### config.mk
export PLATFORM = ihp-sg13g2
export DESIGN_NAME = memalu_sched
export DESIGN_NICKNAME = d
export VERILOG_FILES = /design/src/rtl/memalu_sched_pkg.sv /design/src/rtl/memalu_sched_pick.sv /design/src/rtl/memalu_sched.sv
export SDC_FILE = /design/constraint.sdc
export NUM_CORES = 1
export LEC_CHECK = 0
export ABC_AREA = 1
export BUFFER_PORTS_ARGS = -buffer_cell sg13g2_buf_2
export CORE_AREA = 20 20 83 86
export CTS_BUF_LIST = sg13g2_buf_8
export CTS_CLUSTER_DIAMETER = 40
export CTS_CLUSTER_SIZE = 8
export DETAILED_ROUTE_END_ITERATION = 12
export DIE_AREA = 0 0 103 106
export PLACE_DENSITY = 0.49
export SYNTH_ARGS = -nofsm -noshare
export SYNTH_HDL_FRONTEND = slang
export SYNTH_SLANG_ARGS = --single-unit
### constraint.sdc
create_clock -name clk -period 1.1 [get_ports clk]
set_input_delay 0.275 -clock clk [delete_from_list [all_inputs] [get_ports clk]]
set_output_delay 0.275 -clock clk [all_outputs]
set_load 0.02 [all_outputs]
### src/rtl/memalu_sched_pkg.sv
// Shared types for the memory-address ALU and its scheduler.
// Arbitration mode is selected by MEMALU_SCHED_RR_EN (see memalu_sched_pick).
package memalu_sched_pkg;

    typedef enum logic [1:0] {
        MEMALU_OP_ADD    = 2'd0,
        MEMALU_OP_INCR   = 2'd1,
        MEMALU_OP_OFFSET = 2'd2
    } memalu_op_t;

    typedef enum logic [1:0] {
        REG_OP_NONE  = 2'd0,
        REG_OP_READ  = 2'd1,
        REG_OP_WRITE = 2'd2
    } reg_op_t;

    typedef enum logic [1:0] {
        IDLE = 2'd0,
        LOAD = 2'd1,
        EXEC = 2'd2
    } memalu_sched_state_t;

    localparam int unsigned MEMALU_SCHED_MAX_REQ = 8;

    function automatic int unsigned memalu_sched_idx_w(input int unsigned n);
        return (n > 1) ? $clog2(n) : 1;
    endfunction

endpackage

### src/rtl/memalu_sched_pick.sv
// Combinational winner selection for memalu_sched.
// MEMALU_SCHED_RR_EN defined: round-robin from start+1; undefined: lowest index wins.
module memalu_sched_pick
    import memalu_sched_pkg::*;
#(
    parameter int unsigned NUM_REQ = 3,
    parameter int unsigned IW      = memalu_sched_idx_w(NUM_REQ)
) (
    input  logic [NUM_REQ-1:0] reqs,
    input  logic [IW-1:0]      start,
    output logic [IW-1:0]      winner,
    output logic               valid
);

    logic [IW-1:0] sel;

`ifdef MEMALU_SCHED_RR_EN
    always_comb begin
        winner = '0;
        valid  = 1'b0;
        sel    = '0;
        for (int unsigned i = 1; i <= NUM_REQ; i++) begin
            sel = IW'((32'(start) + i) % NUM_REQ);
            if (!valid && reqs[sel]) begin
                valid  = 1'b1;
                winner = sel;
            end
        end
    end
`else
    logic start_unused;
    assign start_unused = ^start;

    always_comb begin
        winner = '0;
        valid  = 1'b0;
        sel    = '0;
        for (int unsigned i = 0; i < NUM_REQ; i++) begin
            sel = IW'(i);
            if (!valid && reqs[sel]) begin
                valid  = 1'b1;
                winner = sel;
            end
        end
    end
`endif

endmodule

### src/rtl/memalu_sched.sv
// Sequencer/arbiter for the shared address ALU: IDLE -> LOAD (operand read) -> EXEC (result write).
// Define MEMALU_SCHED_RR_EN for round-robin arbitration; default is fixed priority.
module memalu_sched
    import memalu_sched_pkg::*;
#(
    parameter int unsigned NUM_REQ = 3
) (
    input  logic                      clk,
    input  logic                      rst,
    input  logic [NUM_REQ-1:0]        req,
    input  memalu_op_t [NUM_REQ-1:0]  req_op,
    input  logic                      hold,
    output logic [NUM_REQ-1:0]        gnt,
    output logic [NUM_REQ-1:0]        ack,
    output memalu_op_t                alu_mode,
    output reg_op_t                   alu_control,
    output logic                      busy
);

    localparam int unsigned IW = memalu_sched_idx_w(NUM_REQ);

    memalu_sched_state_t state, state_next;
    logic [IW-1:0]       w_q;
    memalu_op_t          op_q;
    logic [NUM_REQ-1:0]  w_onehot;
    logic [NUM_REQ-1:0]  cand;
    logic [IW-1:0]       pick_idx;
    logic                pick_valid;
    logic [IW-1:0]       start_ptr;
    logic                take;

    assign w_onehot = NUM_REQ'(1) << w_q;

    // The current winner's request is consumed in EXEC, so it cannot re-win back-to-back.
    assign cand = (state == IDLE) ? req :
                  (state == EXEC) ? (req & ~w_onehot) : '0;

    memalu_sched_pick #(
        .NUM_REQ (NUM_REQ),
        .IW      (IW)
    ) u_pick (
        .reqs   (cand),
        .start  (start_ptr),
        .winner (pick_idx),
        .valid  (pick_valid)
    );

`ifdef MEMALU_SCHED_RR_EN
    logic [IW-1:0] ptr;

    always_ff @(posedge clk) begin
        if (rst) begin
            ptr <= IW'(NUM_REQ - 1);
        end else if (take) begin
            ptr <= pick_idx;
        end
    end

    assign start_ptr = ptr;
`else
    assign start_ptr = '0;
`endif

    always_comb begin
        state_next  = state;
        take        = 1'b0;
        gnt         = '0;
        ack         = '0;
        alu_control = REG_OP_NONE;
        busy        = 1'b0;
        unique case (state)
            IDLE: begin
                take = !hold && pick_valid;
                if (take) begin
                    state_next = LOAD;
                end
            end
            LOAD: begin
                gnt         = w_onehot;
                alu_control = REG_OP_READ;
                busy        = 1'b1;
                state_next  = EXEC;
            end
            EXEC: begin
                gnt         = w_onehot;
                ack         = w_onehot;
                alu_control = REG_OP_WRITE;
                busy        = 1'b1;
                take        = !hold && pick_valid;
                state_next  = take ? LOAD : IDLE;
            end
            default: state_next = IDLE;
        endcase
    end

    always_ff @(posedge clk) begin
        if (rst) begin
            state <= IDLE;
            w_q   <= '0;
            op_q  <= MEMALU_OP_ADD;
        end else begin
            state <= state_next;
            if (take) begin
                w_q  <= pick_idx;
                op_q <= req_op[pick_idx];
            end
        end
    end

    assign alu_mode = op_q;

endmodule
==> flow_summary.ini <==
[power_and_ir_drop]
internal-power_mw = 0.555
irDropWorstVdd_v = 0.00463
powerDensity_mw_per_mm2 = 600
total_power_mw = 0.681
swShare_pct = 18.6
p_leak_nw = 167
p_comb_share_pct = 14.5
p_seq_share_pct = 47.0
p_sw_mw = 0.126
pwr-share-clk_pct = 38.6

[die]
dieArea_sq_mm = 0.0109
core_area_sq_mm = 0.00377
die_w_um = 103
row_count = 16
start_util_pct = 21.6
nWellTaps = 0
ios = 23
die_h_um = 106

[global_route]
grt_pass1_vias = 527
grt_pass1_wl_mm = 3.18
grt_use_total_pct = 2.80
grt_max_degree = 7
antenna_found_initial = 0
grt-ovfl-total = 0

[clocking]
cts_tree = built
ctsRootBufferMaster = buf_8
clk_pin_slew_ns = 0.02
htreeDepth = 1
numCtsBuffers = 3
cts.path.max_buffers = 2
clock_sinks = 6
worstSkewPairLatency_ns = 0.12
cts_hold_buf = 0

[timing]
tightest_slew_ns = 0.132
worst_clock_skew_ns = 0.00112
final.setup.tns_ns = 0
setup_viol = 0
grt_setup_unrepaired = false
drv_fanout = 0
hold_viol = 0
layout_setup_ws_ns = 0.0804
relSlewSlack_pct = 94.7
fin_crit_sh_pct = 92.7
drv_slew = 0
min_period_ns = 1.02
fmax_mhz = 981

[routing]
drc = 0
wl_per_cell_um = 19.6
highest_layer = Metal3
route.vias.total = 462
wl_metal4_um = 0
postRouteAntennaNets = 0
drt_wl_total_mm = 1.94
dr.pass1.iters = 2
vias_per_cell = 4.67
wl_metal2_um = 959
metal3_length_um = 980
drtIter0Drc = 16

[critical_path]
cp.arrival_ns = 0.74
path_max_fanout = 6
startpoint_type = register
crit_required_ns = 0.82
critical_path_class = reg2out
r2r_slack_ns = 0.14
worstReg2RegStart = w_q[1]
reg2reg_depth = 7
end_kind = output pin
reg2reg_to = alu_mode[1]

[layout]
drive_above_1_share_pct = 41.4
seq_area_sq_um = 298
antennaDiodeCount = 0
final_area_sq_mm = 0.00114
multi_input_area_sq_um = 452
nets = 113
final_util_pct = 30.1
area_delta_synth_final_pct = 39.4
fillers = 274

[synth]
avgSynthCellArea_sq_um = 11.8
ys_seq_area_share_pct = 36.1
yosysUniqueCellTypes = 16
synth_commonest_cells = nor2_1, nand2_1, inv_1
synth_area_leaders = dfrbpq_1, nor2_1, nand2_1
ys_seq_elements = 6
yosys_warnings = 1
yosysTopAreaCell = dfrbpq_1
synthCells = 69
yosys.area.top_type_share_pct = 36.1
synth.most_common_cell = nor2_1
synth_top_flop_cell = dfrbpq_1
synth_area_sq_um = 815

[min_path]
min_path_cells = 1
hold_path_end = state[1]
hold_class = reg2reg
hp-start = state[1]

[placement]
place_ws_ns = 0.131
hpwl_mm = 1.69
portBuffers = 22
postPlaceCellArea_sq_mm = 0.00105
place_congestion = 0.508

[run_status]
outcome = complete, no violations

[job]
drv_cap = 0
## worst max path at each step
stage / start / end / slack (ns) / cells after the start
3_3_place_gp: state[0] / gnt[2] / 0.11 / 5
4_1_cts: state[0] / gnt[2] / 0.04 / 5
3_5_place_dp: state[0] / gnt[2] / 0.13 / 5
2_1_floorplan: state[1] / gnt[2] / 0.03 / 3
6_report: state[1] / gnt[2] / 0.08 / 4
5_1_grt: state[0] / gnt[2] / 0.01 / 5
## critical path: stages, from the launching register on
cell      delay [ns]
dfrbpq_2        0.21
nor2b_2         0.13
nor2_2          0.06
nor3_1          0.09
buf_2           0.13
## registers in the layout (all words and copies together) (netlist names)
signal / count
alu_mode: 2
state: 2
w_q: 2
## cell families (layout without fill, tap and decap cells)
| group | count (synthesis) | count (layout) | synth area share [%] |
|---|---|---|---|
| AO/OA/AOI/OAI | 6 | 6 | 7.35 |
| buffers and inverters | 11 | 36 | 8.91 |
| flip-flops | 6 | 6 | 36.1 |
| other | 1 | 6 | 0.891 |
| AND/OR/NAND/NOR | 45 | 45 | 46.8 |
## layout by cell type, fill, tap and decap left out
cell      Yosys  final
a21oi_2       1      1
nand2_1      10     10
o21ai_1       2      2
nor2_2        2      4
dfrbpq_2      0      2
nor2b_2       0      1
nand2b_1      1      1
inv_4         2      2
buf_2         0     22
a21oi_1       3      3
nand3_1       5      5
dfrbpq_1      6      4
tiehi         1      6
buf_1         1      1
nor3_1        2      2
inv_1         8      8
nor2b_1       6      5
nor2_1       13     11
buf_8         0      3
nand2_2       6      6
## per-stage QoR
step | hold slack (ns) | cells
2_1_floorplan | 0.299 | 74
3_3_place_gp | 0.332 | 96
3_5_place_dp | 0.339 | 96
4_1_cts | 0.307 | 99
5_1_grt | 0.318 | 99
6_report | 0.309 | 99
## power by group through the flow
stage                     clock network, mW  logic, mW  registers (mW)
after floorplan                           0     0.0565           0.323
after global routing                  0.283      0.112           0.322
after CTS                             0.269     0.0984           0.320
after global placement                    0     0.0979           0.320
after detailed placement                  0     0.0979           0.321
final                                 0.263     0.0985           0.320
## metal layers
metal,GRT usage [%],up-vias
Metal2,6.16,192
Metal4,0,0
Metal1,-,270
Metal3,5.17,0
Metal5,0,-
## area by class of cell
class / count / area share [%]
tie cells: 6 / 3.83
repair buffers: 23 / 18.2
multi-input cells: 51 / 39.8
inverters: 10 / 5.75
clock buffers: 3 / 6.23
flip-flops and latches: 6 / 26.2
## repair_timing
action	CTS	global route
endpoints found under the setup margin	1	1
pin swaps	0	0
setup buffers	0	0
gates resized for setup	2	3
Note: power is estimated with default switching activity, not from simulation.
